$ cat src/rtl/sprite_pkg.sv
// Shared sprite command types and widths for the SPI decoder, sprite_queue and sprite_driver.
// Latency: none (types and constants only).
// Backpressure: not applicable.
package sprite_pkg;

    localparam int ID_W               = 8;
    localparam int COORD_W            = 16;
    localparam int SCALE_W            = 8;
    localparam int SPRITE_QUEUE_DEPTH = 64;

    // One draw command as stored in the queue and consumed by sprite_driver.
    typedef struct packed {
        logic [ID_W-1:0]    id;
        logic [COORD_W-1:0] x;
        logic [COORD_W-1:0] y;
        logic [SCALE_W-1:0] scale;
    } sprite_cmd_t;

endpackage

$ cat src/rtl/sprite_queue_if.sv
// Producer/consumer bundle of sprite_queue; the master side is the decoder plus driver, the slave side is the queue.
// Latency: none (wiring only).
// Backpressure: enq_ready from the queue; optional stats ports exist only with SPRITE_QUEUE_STATS_EN.
interface sprite_queue_if
    import sprite_pkg::*;
#(
    parameter int DEPTH = SPRITE_QUEUE_DEPTH
);
    localparam int PW = $clog2(DEPTH) + 1;

    logic               enq_valid;
    logic               enq_ready;
    logic [ID_W-1:0]    enq_id;
    logic [COORD_W-1:0] enq_x;
    logic [COORD_W-1:0] enq_y;
    logic [SCALE_W-1:0] enq_scale;
    logic               commit;
    logic               abort;
    logic               dequeue;
    logic               is_empty;
    logic [ID_W-1:0]    sprite_id;
    logic [COORD_W-1:0] sprite_x;
    logic [COORD_W-1:0] sprite_y;
    logic [SCALE_W-1:0] sprite_scale;
    logic [PW-1:0]      count;
    logic               overflow;
`ifdef SPRITE_QUEUE_STATS_EN
    logic [15:0]        drop_count;
    logic [PW-1:0]      peak_fill;
`endif

    modport master (
        output enq_valid, enq_id, enq_x, enq_y, enq_scale, commit, abort, dequeue,
        input  enq_ready, is_empty, sprite_id, sprite_x, sprite_y, sprite_scale, count, overflow
`ifdef SPRITE_QUEUE_STATS_EN
        , input drop_count, peak_fill
`endif
    );

    modport slave (
        input  enq_valid, enq_id, enq_x, enq_y, enq_scale, commit, abort, dequeue,
        output enq_ready, is_empty, sprite_id, sprite_x, sprite_y, sprite_scale, count, overflow
`ifdef SPRITE_QUEUE_STATS_EN
        , output drop_count, peak_fill
`endif
    );

endinterface

$ cat src/rtl/sprite_cmd_ram.sv
// Command storage: DEPTH x sprite_cmd_t with a synchronous write port and an asynchronous read port.
// Latency: write lands at the clock edge; read data follows raddr combinationally.
// Backpressure: none; the caller only writes free slots.
module sprite_cmd_ram
    import sprite_pkg::*;
#(
    parameter int DEPTH = SPRITE_QUEUE_DEPTH
) (
    input  logic                     clock,
    input  logic                     i_we,
    input  logic [$clog2(DEPTH)-1:0] i_waddr,
    input  sprite_cmd_t              i_wdata,
    input  logic [$clog2(DEPTH)-1:0] i_raddr,
    output sprite_cmd_t              o_rdata
);

    sprite_cmd_t r_mem [DEPTH];

    // Write port; contents need no reset because the pointers decide what is valid.
    always_ff @(posedge clock) begin
        if (i_we) begin
            r_mem[i_waddr] <= i_wdata;
        end
    end

    assign o_rdata = r_mem[i_raddr];

endmodule

$ cat src/rtl/sprite_queue.sv
// Frame-committed show-ahead FIFO of sprite commands; enqueues stay hidden until commit, abort discards them.
// Latency: a committed command is visible the cycle after commit; the next head is visible the cycle after dequeue.
// Backpressure: enq_ready low when full, enqueue while full is dropped and sets sticky overflow. Stats: SPRITE_QUEUE_STATS_EN.
module sprite_queue
    import sprite_pkg::*;
#(
    parameter int DEPTH = SPRITE_QUEUE_DEPTH
) (
    input  logic       clock,
    input  logic       reset,
    sprite_queue_if.slave q
);

    localparam int AW = $clog2(DEPTH);
    localparam int PW = AW + 1;

    // Pointers carry a wrap bit so full and empty are distinguishable.
    logic [PW-1:0] r_wr_ptr;
    logic [PW-1:0] r_cm_ptr;
    logic [PW-1:0] r_rd_ptr;
    logic [PW-1:0] r_count;
    logic          r_overflow;

    logic [PW-1:0] w_fill;
    logic [PW-1:0] w_wr_inc;
    logic [PW-1:0] w_wr_nxt;
    logic [PW-1:0] w_cm_nxt;
    logic [PW-1:0] w_rd_nxt;
    logic          w_full;
    logic          w_empty;
    logic          w_enq_acc;
    logic          w_enq_drop;
    logic          w_deq;
    sprite_cmd_t   w_wdata;
    sprite_cmd_t   w_rdata;

    assign w_fill     = r_wr_ptr - r_rd_ptr;
    assign w_full     = (w_fill == PW'(DEPTH));
    assign w_empty    = (r_rd_ptr == r_cm_ptr);
    // Abort wins over a same-cycle enqueue and does not count it as an overflow drop.
    assign w_enq_acc  = q.enq_valid && !w_full && !q.abort;
    assign w_enq_drop = q.enq_valid &&  w_full && !q.abort;
    assign w_deq      = q.dequeue && !w_empty;

    // Next pointers: commit takes the post-enqueue write pointer, abort rewinds to the commit boundary.
    always_comb begin
        w_wr_inc = r_wr_ptr + {{(PW-1){1'b0}}, w_enq_acc};
        w_wr_nxt = w_wr_inc;
        w_cm_nxt = r_cm_ptr;
        w_rd_nxt = r_rd_ptr + {{(PW-1){1'b0}}, w_deq};
        if (q.abort) begin
            w_wr_nxt = r_cm_ptr;
        end else if (q.commit) begin
            w_cm_nxt = w_wr_inc;
        end
    end

    // Pointer, count and sticky overflow registers; count tracks the next pointers so it never lags.
    always_ff @(posedge clock) begin
        if (reset) begin
            r_wr_ptr   <= '0;
            r_cm_ptr   <= '0;
            r_rd_ptr   <= '0;
            r_count    <= '0;
            r_overflow <= 1'b0;
        end else begin
            r_wr_ptr <= w_wr_nxt;
            r_cm_ptr <= w_cm_nxt;
            r_rd_ptr <= w_rd_nxt;
            r_count  <= w_cm_nxt - w_rd_nxt;
            if (w_enq_drop) begin
                r_overflow <= 1'b1;
            end
        end
    end

    assign w_wdata = '{id: q.enq_id, x: q.enq_x, y: q.enq_y, scale: q.enq_scale};

    sprite_cmd_ram #(.DEPTH(DEPTH)) u_ram (
        .clock   (clock),
        .i_we    (w_enq_acc),
        .i_waddr (r_wr_ptr[AW-1:0]),
        .i_wdata (w_wdata),
        .i_raddr (r_rd_ptr[AW-1:0]),
        .o_rdata (w_rdata)
    );

    assign q.enq_ready    = !w_full;
    assign q.is_empty     = w_empty;
    assign q.sprite_id    = w_rdata.id;
    assign q.sprite_x     = w_rdata.x;
    assign q.sprite_y     = w_rdata.y;
    assign q.sprite_scale = w_rdata.scale;
    assign q.count        = r_count;
    assign q.overflow     = r_overflow;

`ifdef SPRITE_QUEUE_STATS_EN
    logic [15:0]   r_drop_count;
    logic [PW-1:0] r_peak_fill;
    logic [PW-1:0] w_fill_nxt;

    assign w_fill_nxt = w_wr_nxt - w_rd_nxt;

    // Saturating drop counter and high-water mark of occupancy, both cleared only by reset.
    always_ff @(posedge clock) begin
        if (reset) begin
            r_drop_count <= '0;
            r_peak_fill  <= '0;
        end else begin
            if (w_enq_drop && (r_drop_count != 16'hFFFF)) begin
                r_drop_count <= r_drop_count + 16'd1;
            end
            if (w_fill_nxt > r_peak_fill) begin
                r_peak_fill <= w_fill_nxt;
            end
        end
    end

    assign q.drop_count = r_drop_count;
    assign q.peak_fill  = r_peak_fill;
`endif

endmodule

$ cat src/flat_wrapper.sv
// flat-port wrapper written by rule: the top's interface ports become plain ports
module sprite_queue_flat import sprite_pkg::*;
#(
    parameter int DEPTH = SPRITE_QUEUE_DEPTH
)
  (clock, reset, q_enq_valid, q_enq_id, q_enq_x, q_enq_y, q_enq_scale, q_commit, q_abort, q_dequeue, q_enq_ready, q_is_empty, q_sprite_id, q_sprite_x, q_sprite_y, q_sprite_scale, q_count, q_overflow);
  sprite_queue_if #(.DEPTH(DEPTH)) q_i ();
  input  logic clock;
  input  logic reset;
  input wire logic [$bits(q_i.enq_valid)-1:0] q_enq_valid;
  input wire logic [$bits(q_i.enq_id)-1:0] q_enq_id;
  input wire logic [$bits(q_i.enq_x)-1:0] q_enq_x;
  input wire logic [$bits(q_i.enq_y)-1:0] q_enq_y;
  input wire logic [$bits(q_i.enq_scale)-1:0] q_enq_scale;
  input wire logic [$bits(q_i.commit)-1:0] q_commit;
  input wire logic [$bits(q_i.abort)-1:0] q_abort;
  input wire logic [$bits(q_i.dequeue)-1:0] q_dequeue;
  output wire logic [$bits(q_i.enq_ready)-1:0] q_enq_ready;
  output wire logic [$bits(q_i.is_empty)-1:0] q_is_empty;
  output wire logic [$bits(q_i.sprite_id)-1:0] q_sprite_id;
  output wire logic [$bits(q_i.sprite_x)-1:0] q_sprite_x;
  output wire logic [$bits(q_i.sprite_y)-1:0] q_sprite_y;
  output wire logic [$bits(q_i.sprite_scale)-1:0] q_sprite_scale;
  output wire logic [$bits(q_i.count)-1:0] q_count;
  output wire logic [$bits(q_i.overflow)-1:0] q_overflow;
  assign q_i.enq_valid = q_enq_valid;
  assign q_i.enq_id = q_enq_id;
  assign q_i.enq_x = q_enq_x;
  assign q_i.enq_y = q_enq_y;
  assign q_i.enq_scale = q_enq_scale;
  assign q_i.commit = q_commit;
  assign q_i.abort = q_abort;
  assign q_i.dequeue = q_dequeue;
  assign q_enq_ready = q_i.enq_ready;
  assign q_is_empty = q_i.is_empty;
  assign q_sprite_id = q_i.sprite_id;
  assign q_sprite_x = q_i.sprite_x;
  assign q_sprite_y = q_i.sprite_y;
  assign q_sprite_scale = q_i.sprite_scale;
  assign q_count = q_i.count;
  assign q_overflow = q_i.overflow;
  sprite_queue #(.DEPTH(DEPTH)) u_core (.clock(clock), .reset(reset), .q(q_i));
endmodule
$ cat config.mk
export PLATFORM = ihp-sg13g2
export DESIGN_NAME = sprite_queue_flat
export DESIGN_NICKNAME = d
export VERILOG_FILES = /design/src/rtl/sprite_pkg.sv /design/src/rtl/sprite_queue_if.sv /design/src/rtl/sprite_cmd_ram.sv /design/src/rtl/sprite_queue.sv /design/src/flat_wrapper.sv
export SDC_FILE = /design/constraint.sdc
export NUM_CORES = 2
export LEC_CHECK = 0
export ABC_AREA = 1
export BUFFER_PORTS_ARGS = -buffer_cell sg13g2_buf_4
export CAP_MARGIN = 20
export CORE_MARGIN = 17
export CORE_UTILIZATION = 42
export CTS_CLUSTER_SIZE = 4
export DETAILED_ROUTE_END_ITERATION = 8
export GPL_ROUTABILITY_DRIVEN = 0
export PLACE_DENSITY = 0.68
export RECOVER_POWER = 25
export SETUP_SLACK_MARGIN = 0.02
export SLEW_MARGIN = 15
export SYNTH_ARGS = -nofsm -noshare
export SYNTH_HDL_FRONTEND = slang
export SYNTH_SLANG_ARGS = --single-unit
$ cat constraint.sdc
create_clock -name clock -period 1.8 [get_ports clock]
set_clock_uncertainty 0.15 [all_clocks]
set_input_delay 0.27 -clock clock [delete_from_list [all_inputs] [get_ports clock]]
set_output_delay 0.27 -clock clock [all_outputs]
set_load 0.01 [all_outputs]
$ cat ihp-sg13g2_excerpts/config.mk
# Some lines of ihp-sg13g2/config.mk
# A value set with ?= is a default, which the design's own settings replace.
export DONT_USE_CELLS += \
sg13g2_lgcp_1 \
sg13g2_sighold \
sg13g2_slgcp_1 \
sg13g2_dfrbp_2
export CORE_MARGIN ?= 17.5
export PLACE_DENSITY ?= 0.65
export MIN_ROUTING_LAYER    ?= Metal2
export MAX_ROUTING_LAYER    ?= Metal5
$ cat ihp-sg13g2_excerpts/tech.lef
# Some lines of ihp-sg13g2/lef/sg13g2_tech.lef
LAYER Metal2
  TYPE ROUTING ;
  DIRECTION VERTICAL ;
  PITCH 0.48 ;
  WIDTH 0.20 ;
END Metal2
LAYER Metal3
  TYPE ROUTING ;
  DIRECTION HORIZONTAL ;
  PITCH 0.42 ;
  WIDTH 0.20 ;
END Metal3
LAYER Metal4
  TYPE ROUTING ;
  DIRECTION VERTICAL ;
  PITCH 0.48 ;
  WIDTH 0.20 ;
END Metal4
LAYER Metal5
  TYPE ROUTING ;
  DIRECTION HORIZONTAL ;
  PITCH 0.42 ;
  WIDTH 0.20 ;
END Metal5
# Some lines of ihp-sg13g2/lef/sg13g2_stdcell.lef
SITE CoreSite
  CLASS CORE ;
  SIZE 0.48 BY 3.78 ;
END CoreSite
$ cat ihp-sg13g2_excerpts/setRC.tcl
# Some lines of ihp-sg13g2/setRC.tcl
# kohm/um and pF/um, for estimates until the routed wires are extracted.
set_layer_rc -layer Metal2 -resistance 2.53519E-03 -capacitance 1.69121E-04
set_layer_rc -layer Metal3 -resistance 1.54329E-03 -capacitance 1.82832E-04
set_layer_rc -layer Metal4 -resistance 6.31424E-04 -capacitance 1.66454E-04
set_layer_rc -layer Metal5 -resistance 6.84051E-04 -capacitance 8.57431E-05
set_wire_rc -signal -resistance 2.07259E-03 -capacitance 1.73072E-04
set_wire_rc -clock -resistance 2.48603E-03 -capacitance 1.44812E-04
$ cat ihp-sg13g2_excerpts/cells.lib
/* Parts of the Liberty data used for synthesis and timing (excerpt, values as in the source).
   Cells: for some kinds of gate, the type with the most total area after synthesis. Some cells of
   the worst setup path after layout are included. Delay tables are given for some arcs of that
   path. Other cells, attributes and tables are omitted. */
/* ihp-sg13g2/lib/sg13g2_stdcell_typ_1p20V_25C.lib */
library (sg13g2_stdcell_typ_1p20V_25C) {
  delay_model : table_lookup;
  capacitive_load_unit (1,pf);
  leakage_power_unit : "1pW";
  time_unit : "1ns";
  voltage_unit : "1V";
  input_threshold_pct_fall : 50;
  input_threshold_pct_rise : 50;
  nom_temperature : 25;
  nom_voltage : 1.2;
  output_threshold_pct_fall : 50;
  output_threshold_pct_rise : 50;
  slew_lower_threshold_pct_fall : 20;
  slew_lower_threshold_pct_rise : 20;
  slew_upper_threshold_pct_fall : 80;
  slew_upper_threshold_pct_rise : 80;
  operating_conditions (sg13g2_stdcell_typ_1p20V_25C) {
    process : 1;
    temperature : 25;
    voltage : 1.2;
  }
  lu_table_template (TIMING_DELAY_7x7ds1) {
    variable_1 : input_net_transition;
    variable_2 : total_output_net_capacitance;
  }
  cell (sg13g2_a21oi_1) {
    area : 9.072;
    cell_leakage_power : 114.477;
    pin (Y) {
      direction : "output";
      function : "!((A1*A2)+B1)";
      max_capacitance : 0.3;
    }
    pin (A1) {
      direction : "input";
      capacitance : 0.00301392;
    }
    pin (A2) {
      direction : "input";
      capacitance : 0.00304949;
    }
    pin (B1) {
      direction : "input";
      capacitance : 0.00287829;
    }
  }
  cell (sg13g2_a21oi_2) {
    area : 14.5152;
    pin (Y) {
      direction : "output";
      function : "!((A1*A2)+B1)";
      max_capacitance : 0.6;
      timing () {
        related_pin : "A1";
        timing_sense : negative_unate;
        timing_type : combinational;
        cell_rise (TIMING_DELAY_7x7ds1) {
          index_1 ("0.0186, 0.0966, 0.174, 0.3294, 0.6408, 1.263, 2.5074");
          index_2 ("0.001, 0.0468, 0.078, 0.1296, 0.216, 0.36, 0.6");
          values ( \
            "0.0426892, 0.17852, 0.269002, 0.418546, 0.668609, 1.08553, 1.78121", \
            "0.0672979, 0.210893, 0.301835, 0.45173, 0.702437, 1.11971, 1.81559", \
            "0.0802396, 0.238021, 0.330107, 0.480263, 0.7311, 1.14825, 1.84389", \
            "0.0951889, 0.285704, 0.384, 0.537452, 0.789222, 1.20678, 1.90207", \
            "0.110399, 0.361723, 0.476112, 0.64425, 0.905577, 1.32634, 2.02224", \
            "0.124845, 0.46811, 0.612654, 0.813549, 1.10723, 1.55231, 2.25791", \
            "0.1438, 0.608124, 0.804323, 1.06648, 1.4228, 1.93615, 2.69882" \
          );
        }
      }
    }
    pin (A1) {
      direction : "input";
      capacitance : 0.00581304;
    }
    pin (A2) {
      direction : "input";
      capacitance : 0.00608028;
    }
    pin (B1) {
      direction : "input";
      capacitance : 0.00564011;
    }
  }
  cell (sg13g2_buf_16) {
    area : 45.36;
    pin (X) {
      direction : "output";
      function : "A";
      max_capacitance : 4.8;
      timing () {
        related_pin : "A";
        timing_sense : positive_unate;
        timing_type : combinational;
        cell_fall (TIMING_DELAY_7x7ds1) {
          index_1 ("0.0186, 0.0966, 0.174, 0.3294, 0.6408, 1.263, 2.5074");
          index_2 ("0.001, 0.3744, 0.624, 1.0368, 1.728, 2.88, 4.8");
          values ( \
            "0.0631229, 0.12956, 0.165312, 0.223308, 0.320019, 0.480939, 0.749005", \
            "0.100157, 0.167888, 0.203552, 0.261638, 0.358405, 0.519348, 0.78702", \
            "0.124746, 0.194519, 0.230303, 0.288416, 0.385101, 0.546034, 0.813954", \
            "0.160312, 0.234926, 0.270804, 0.328902, 0.425571, 0.586231, 0.854067", \
            "0.208986, 0.292811, 0.329244, 0.386726, 0.482565, 0.643289, 0.910704", \
            "0.26891, 0.367907, 0.406347, 0.464199, 0.560185, 0.719694, 0.985989", \
            "0.346639, 0.465055, 0.50836, 0.569306, 0.66554, 0.826143, 1.0922" \
          );
        }
      }
    }
    pin (A) {
      direction : "input";
      capacitance : 0.0170499;
    }
  }
  cell (sg13g2_dfrbpq_1) {
    area : 48.9888;
    cell_leakage_power : 510.516;
    pin (Q) {
      direction : "output";
      function : "IQ";
      max_capacitance : 0.3;
    }
    pin (CLK) {
      direction : "input";
      capacitance : 0.00276968;
    }
    pin (D) {
      direction : "input";
      capacitance : 0.00141962;
    }
    pin (RESET_B) {
      direction : "input";
      capacitance : 0.00508666;
    }
    ff (IQ,IQN) {
      clear : "RESET_B'";
      clocked_on : "CLK";
      next_state : "D";
    }
  }
  cell (sg13g2_dfrbpq_2) {
    area : 50.8032;
    pin (Q) {
      direction : "output";
      function : "IQ";
      max_capacitance : 0.6;
      timing () {
        related_pin : "CLK";
        timing_sense : non_unate;
        timing_type : rising_edge;
        cell_fall (TIMING_DELAY_7x7ds1) {
          index_1 ("0.0186, 0.0966, 0.174, 0.3294, 0.6408, 1.263, 2.5074");
          index_2 ("0.001, 0.0468, 0.078, 0.1296, 0.216, 0.36, 0.6");
          values ( \
            "0.166796, 0.229169, 0.264228, 0.321604, 0.417295, 0.576601, 0.841756", \
            "0.204373, 0.266674, 0.301771, 0.359087, 0.454836, 0.614001, 0.879566", \
            "0.229688, 0.291984, 0.327085, 0.384473, 0.480137, 0.639458, 0.904642", \
            "0.266348, 0.328652, 0.363775, 0.42114, 0.516847, 0.676008, 0.941281", \
            "0.317347, 0.379652, 0.414753, 0.472102, 0.567793, 0.727, 0.992259", \
            "0.386113, 0.448498, 0.483598, 0.540978, 0.636648, 0.795895, 1.06114", \
            "0.47277, 0.535037, 0.570129, 0.627507, 0.723248, 0.882508, 1.14765" \
          );
        }
      }
    }
    pin (CLK) {
      direction : "input";
      capacitance : 0.00277906;
    }
    pin (D) {
      direction : "input";
      capacitance : 0.00142328;
    }
    pin (RESET_B) {
      direction : "input";
      capacitance : 0.00513072;
    }
    ff (IQ,IQN) {
      clear : "RESET_B'";
      clocked_on : "CLK";
      next_state : "D";
    }
  }
  cell (sg13g2_nand2_1) {
    area : 7.2576;
    cell_leakage_power : 81.2456;
    pin (Y) {
      direction : "output";
      function : "!(A*B)";
      max_capacitance : 0.3;
    }
    pin (A) {
      direction : "input";
      capacitance : 0.00288593;
    }
    pin (B) {
      direction : "input";
      capacitance : 0.00297812;
    }
  }
  cell (sg13g2_o21ai_1) {
    area : 9.072;
    cell_leakage_power : 126.64;
    pin (Y) {
      direction : "output";
      function : "!((A1+A2)*B1)";
      max_capacitance : 0.3;
    }
    pin (A1) {
      direction : "input";
      capacitance : 0.00337155;
    }
    pin (A2) {
      direction : "input";
      capacitance : 0.0033406;
    }
    pin (B1) {
      direction : "input";
      capacitance : 0.00320963;
    }
  }
}
Yosys cells after proc, flatten, opt, wreduce, memory -nomap -nowiden --
Memory sizes are Yosys's and may differ from the RTL's. A register that Yosys moved wholly into a read port is not among the register bits. Cells that the tools add are included. W data, S select, Z words.
Storage, ports and cells: register bits 29, memory bits (writable) 3072, input port bits 54, output and inout port bits 58, word-level logic and storage cells 26, memories 1
Operators by class: $add $sub $neg 4, equal/unequal tests 2, mux-type cells 6, reductions and logical operators 8
Memories:
- u_core.u_ram.r_mem | words 64, width 48, read ports 1, clocked after memory_dff 1, wr ports 1, RTL line sprite_cmd_ram.sv:17 | sprite_cmd_t r_mem [DEPTH];
Operators with widths (count):
- $mux W7 | 3
- $add A7 B1 Y7 | 2
- $sub A7 B7 Y7 | 2
- $eq A7 B7 Y1 | 1
- $eq A7 B7 Y1 const B | 1
- $mux W6 | 1
- $logic_and A1 B1 Y1 | 5
- $logic_not A1 Y1 | 3
- $mux W1 | 2

Logic depth before layout (Yosys ltp) --
depth after elaboration 9, gate-level depth with buffers 22, gate-level depth less buffers 20

Hierarchy --
From an unflattened synthesis, not the netlist that was laid out.
Unflattened totals: cell total of the unflattened synthesis 18159, area total of the unflattened synthesis 294987.0 um^2
By module, submodules not included:
- sprite_cmd_ram | instances 1, cells each 17963, area an instance 292022.2 um^2
- sprite_queue | instances 1, cells each 196, area an instance 2964.7 um^2

Worst setup path before layout --
OpenSTA, ideal clock, no wires.
path type register to register, start register u_core.r_rd_ptr[1], end register u_core.r_count[6] (netlist: u_core.q.count[6]), library setup time 0.118 ns, arrival time 1.675 ns, required time 1.532 ns, slack -0.142 ns, stages on the path, launching flop included 21, buffers on the path 4, clock period less this slack 1.942 ns, path through dfrbpq_1 buf_8 xnor2_1 nand2_2 nor2_2 nand2_2 nand4_1 buf_4 nor2_2 buf_8 nand2_2 nor3_2 buf_8 a21o_1 inv_2 o21ai_1 xnor2_1 nand2_2 nand2_1 nand2b_2 nor2b_2
Between the ends: cells in the longest elaborated chain, start to end 9
RTL lines:
- start: declaration | RTL line sprite_queue.sv:20 | logic [PW-1:0] r_rd_ptr;
- start signal: assignment | RTL line sprite_queue.sv:69 | r_rd_ptr <= w_rd_nxt;
- $sub A7 B7 Y7 | RTL line sprite_queue.sv:37 | assign w_fill = r_wr_ptr - r_rd_ptr;
- $eq A7 B7 Y1 | RTL line sprite_queue.sv:38 | assign w_full = (w_fill == PW'(DEPTH));
- $logic_not A1 Y1
- via q_enq_ready | RTL line flat_wrapper.sv:18 | output wire logic [$bits(q_i.enq_ready)-1:0] q_enq_ready;
- $logic_and A1 B1 Y1 (2 in series) | RTL line sprite_queue.sv:41 | assign w_enq_acc = q.enq_valid && !w_full && !q.abort;
- $add A7 B1 Y7 | RTL line sprite_queue.sv:47 | w_wr_inc = r_wr_ptr + {{(PW-1){1'b0}}, w_enq_acc};
- $mux W7 | RTL line sprite_queue.sv:53 | end else if (q.commit) begin
- $mux W7 | RTL line sprite_queue.sv:51 | if (q.abort) begin
- $sub A7 B7 Y7 | RTL line sprite_queue.sv:70 | r_count <= w_cm_nxt - w_rd_nxt;
- end signal: assignment | RTL line sprite_queue.sv:70
- end: declaration | RTL line sprite_queue.sv:21 | logic [PW-1:0] r_count;
The timed path passes the listed nets, and every way through them passes these cells. A chain may end at the register's enable or synchronous reset.

The excerpt's cells in the synthesized netlist --
Instances and area:
- dfrbpq_1 | count 3101, area of all instances 151914.3 um^2
- o21ai_1 | count 3668, area of all instances 33276.1 um^2
- nand2_1 | count 3992, area of all instances 28972.3 um^2
- a21oi_1 | count 1480, area of all instances 13426.6 um^2
- a21oi_2 | count 2, area of all instances 29.0 um^2
- types not in the excerpt (29) | count 4335, area of all instances 37555.5 um^2
- all cells | count 16578, area of all instances 265173.8 um^2

Slew, load and delay along the final worst setup path --
Loads are pin plus wire capacitance. Wire resistance can move a delay away from a plain table lookup.
Launch: path type register to output, launch clock arrival 0.5558 ns
Arc by arc:
- dfrbpq_2 | arc CLK->Q, edges rise->fall, input wire delay 0.0000 ns, slew at the input 0.0195 ns, load 0.0223 pF, cell delay 0.1961 ns, output arrival 0.7519 ns
- buf_16 | arc A->X, edges fall->fall, input wire delay 0.0003 ns, slew at the input 0.0467 ns, load 0.1132 pF, cell delay 0.0936 ns, output arrival 0.8457 ns
- buf_16 | arc A->X, edges fall->fall, input wire delay 0.0067 ns, slew at the input 0.0392 ns, load 0.0402 pF, cell delay 0.0796 ns, output arrival 0.9321 ns
- buf_16 | arc A->X, edges fall->fall, input wire delay 0.0017 ns, slew at the input 0.0239 ns, load 0.1109 pF, cell delay 0.0812 ns, output arrival 1.0149 ns
- buf_16 | arc A->X, edges fall->fall, input wire delay 0.0102 ns, slew at the input 0.0409 ns, load 0.0560 pF, cell delay 0.0832 ns, output arrival 1.1084 ns
- buf_16 | arc A->X, edges fall->fall, input wire delay 0.0005 ns, slew at the input 0.0265 ns, load 0.0584 pF, cell delay 0.0770 ns, output arrival 1.1858 ns
- buf_8 | arc A->X, edges fall->fall, input wire delay 0.0005 ns, slew at the input 0.0264 ns, load 0.0293 pF, cell delay 0.0766 ns, output arrival 1.2629 ns
- a21oi_2 | arc A1->Y, edges fall->rise, input wire delay 0.0004 ns, slew at the input 0.0261 ns, load 0.0038 pF, cell delay 0.0534 ns, output arrival 1.3166 ns
- a221oi_1 | arc A2->Y, edges rise->fall, input wire delay 0.0000 ns, slew at the input 0.0444 ns, load 0.0083 pF, cell delay 0.0992 ns, output arrival 1.4159 ns
- o21ai_1 | arc A1->Y, edges fall->rise, input wire delay 0.0001 ns, slew at the input 0.0932 ns, load 0.0076 pF, cell delay 0.1411 ns, output arrival 1.5571 ns
- nand3_1 | arc A->Y, edges rise->fall, input wire delay 0.0001 ns, slew at the input 0.1148 ns, load 0.0287 pF, cell delay 0.2566 ns, output arrival 1.8139 ns
- nand3_1 | arc A->Y, edges fall->rise, input wire delay 0.0011 ns, slew at the input 0.2544 ns, load 0.0067 pF, cell delay 0.1006 ns, output arrival 1.9156 ns
- buf_4 | arc A->X, edges rise->rise, input wire delay 0.0001 ns, slew at the input 0.0811 ns, load 0.0246 pF, cell delay 0.1235 ns, output arrival 2.0392 ns
- o21ai_1 | arc B1->Y, edges rise->fall, input wire delay 0.0009 ns, slew at the input 0.0422 ns, load 0.0467 pF, cell delay 0.2319 ns, output arrival 2.2720 ns
- buf_8 | arc A->X, edges fall->fall, input wire delay 0.0034 ns, slew at the input 0.2805 ns, load 0.0090 pF, cell delay 0.1526 ns, output arrival 2.4280 ns
- buf_8 | arc A->X, edges fall->fall, input wire delay 0.0000 ns, slew at the input 0.0310 ns, load 0.0121 pF, cell delay 0.0728 ns, output arrival 2.5009 ns
End of the path: arrival time 2.5011 ns, required time 1.3800 ns, slack -1.1211 ns

==> flow_summary.toml <==
[status]
violations = "fanout limit, setup timing"
status = "finished with violations"

[timing]
slew_headroom_pct = 74.8
worst_slew_pin_slew_ns = 0.632
timing.setup.tns_ns = -1150.11
hold_viol = 0
layout_min_cycle_time_ns = 2.92
rsz0062_at_grt = "yes"
setup_slack_ns = -1.12
drv_slew = 0
period_share_pct = 162
drv_fanout = 4
setup_violations = 3133
max_freq_mhz = 342

[logic_synthesis]
synth-simple-area-share_pct = 15.9
seq_area_frac_synth_pct = 57.3
synth-compound-area-share_pct = 20.2
yosysWarnings = 1
synth_comb_area_leader = "compound AO/OA/AOI/OAI gates"
synth-xor-area-share_pct = 0.164
synth_area_leaders = "dfrbpq_1 57%, o21ai_1 13%, nand2_1 11%"
synth_seq_cells = 3101
syn_inst = 16600
syn_area_um2 = 265000
synth_area_leader_cell = "dfrbpq_1"
yosysUniqueCellTypes = 34
synth_top_area_share_pct = 57.3
syn_avg_cell_area_um2 = 16.0
synthMuxAreaShare_pct = 0.383

[worst_hold_path]
hp-class = "reg -> reg"
holdPathEnd = "u_core.u_ram.r_mem[38][14]"
hold_depth = 2
hp-start = "u_core.u_ram.r_mem[38][14]"

[final_layout]
regArea_um2 = 152000
final_cell_mix = "3967 x nand2_1, 3668 x o21ai_1, 3101 x tiehi, 3097 x dfrbpq_1, 1381 x a21oi_1"
final_common_cell = "nand2_1"
drive_gt1_share_pct = 16.4
post-route-util_pct = 60.6
nFillCells = 30300
multi_input_area_um2 = 98900
areaGrowthSynthToFinish_pct = 43.2
instances_no_fill = 22700
finalNetCount = 22700

[clock_network]
clkLatencyLatePin_ns = 0.57
cts_root_buf = "buf_16"
cts_buffers = 973
clk_pin_slew_worst_paths_ns = 0.02
cts.htree.levels = 7
clockBufferDepth = 5
cts.sinks = 3101
cts_tree = "built"

[die]
fp.dieW_um = 829
rows = 209
start_util_pct = 42.3
dieArea_um2 = 687000
die_h_um = 829
core_um2 = 627000
tap_cells = 0
io_pins = 112

[global_routing]
grt_max_degree = 17
grt_use_total_pct = 13.6
grt_pass1_vias = 135000
antenna_found_initial = 7
grt_pass1_wl_mm = 1080
grt_overflow_total = 0

[worst_setup_path]
r2r_cells = 16
worstPathArrival_ns = 2.50
cp-start-kind = "flop"
regToRegStartpoint = "u_core.r_rd_ptr[2]"
critical_path_required_ns = 1.38
rrSetupSlack_ns = -0.56
r2r_end = "u_core.u_ram.r_mem[39][32]"
crit_fanout = 8
path_class = "reg -> out"
cp-end-kind = "output pin"

[placement]
place_inst = 21500
dp_worst_setup_slack_ns = -0.855
portBuffers = 111
dp.final_hpwl_mm = 562

[power]
p_per_area_nw_per_um2 = 601
vdd_ir_drop_max_uv = 30800
p_leak_nw = 18900

[detailed_routing]
viasPerCell = 6.16
wl_per_cell_um = 33.3
drt-total-wl_mm = 755
vias = 140000
ant_nets = 0
drt_pass1_iterations = 5
initialDrtViolationCount = 10600
drc = 0

[job]
maxCapViolations = 0
registers in the layout, indices dropped and copies added, names as in the netlist:
register and cells:
u_core.r_wr_ptr 7, u_core.u_ram.r_mem 3072, u_core.q.count 7, u_core.r_cm_ptr 7, u_core.q.overflow 1, u_core.r_rd_ptr 7
stage by stage:
step           total power, W  instance area, µm²  hold WS [ns]
2_1_floorplan           0.110              288000         0.116
5_1_grt                 0.233              380000        0.0105
6_report                0.228              380000         0.130
3_5_place_dp            0.118              326000         0.127
4_1_cts                 0.227              376000       0.00167
3_3_place_gp            0.118              325000         0.124
worst max path at each step:
| stage | startpoint | end | slack, ns | cells past startpoint |
|---|---|---|---|---|
| 3_5_place_dp | u_core.r_rd_ptr[2] | q_sprite_id[7] | -0.85 | 13 |
| 6_report | u_core.r_rd_ptr[2] | q_sprite_y[13] | -1.12 | 15 |
| 5_1_grt | u_core.r_rd_ptr[2] | q_sprite_y[13] | -1.55 | 15 |
| 3_3_place_gp | u_core.r_rd_ptr[0] | q_sprite_id[7] | -0.86 | 15 |
| 4_1_cts | u_core.r_rd_ptr[2] | q_sprite_y[13] | -1.37 | 17 |
| 2_1_floorplan | u_core.r_rd_ptr[0] | u_core.q.count[6] | -0.14 | 20 |
per-layer routing:
layer,wire [µm],part of all wire (%),global-route usage (%)
Metal3,347000,46,23.0
Metal2,358000,47,31.2
Metal4,48900,6.5,0.886
Metal5,2020,0.27,0.0692
cell usage after synthesis, drive strengths merged:
| cell | instances |
|---|---|
| nand4 | 1 |
| mux2 | 56 |
| xor2 | 7 |
| nor3 | 315 |
| nor2 | 176 |
| o21ai | 3668 |
| a21oi | 1482 |
| inv | 510 |
| nor2b | 58 |
| tiehi | 1 |
| a22oi | 69 |
| nand3b | 11 |
| a221oi | 353 |
| or3 | 1 |
| nand3 | 483 |
| dfrbpq | 3101 |
| nand2 | 4003 |
| xnor2 | 23 |
| and3 | 12 |
| buf | 1757 |
| nand2b | 401 |
| and2 | 11 |
| a21o | 79 |
worst max-delay path, stage by stage, from the launching register on:
cell and delay [ns]:
dfrbpq_2 0.20, buf_16 0.09, buf_16 0.08, buf_16 0.08, buf_16 0.08, buf_16 0.08
buf_8 0.08, a21oi_2 0.05, a221oi_1 0.10, o21ai_1 0.14, nand3_1 0.26, nand3_1 0.10
buf_4 0.12, o21ai_1 0.23, buf_8 0.15, buf_8 0.07
area by class of cell:
cell class / instances / area share [%]
Timing Repair Buffer: 3769 / 15.6
Clock buffer: 981 / 11.7
Clock inverter: 2 / 0.00334
Sequential cell: 3101 / 40.0
Tie cell: 3101 / 5.93
Antenna cell: 1 / 0.00143
Inverter: 510 / 0.742
Multi-Input combinational cell: 11200 / 26.0
where the power goes:
group	internal [W]	switching, W
Combinational	0.00872	0.0108
Sequential	0.0989	0.00148
Clock	0.0789	0.0293
timing repair:
action | 4_1_cts | 5_1_grt
endpoints found under the hold margin | 1067 | 7
pin swaps | 191 | 202
setup endpoints to repair | 3134 | 3143
setup buffers | 57 | 68
resized for setup | 619 | 381
hold buffers | 68 | 4
cell families after synthesis:
kind of cell              Yosys count
AOI/OAI and AO/OA                5651
DFF                              3101
buffers and inverters            2267
other                               1
and+or+nand+nor                  5472
xor gates and xnor gates           30
muxes                              56
Power figures use the tool's default switching activity.
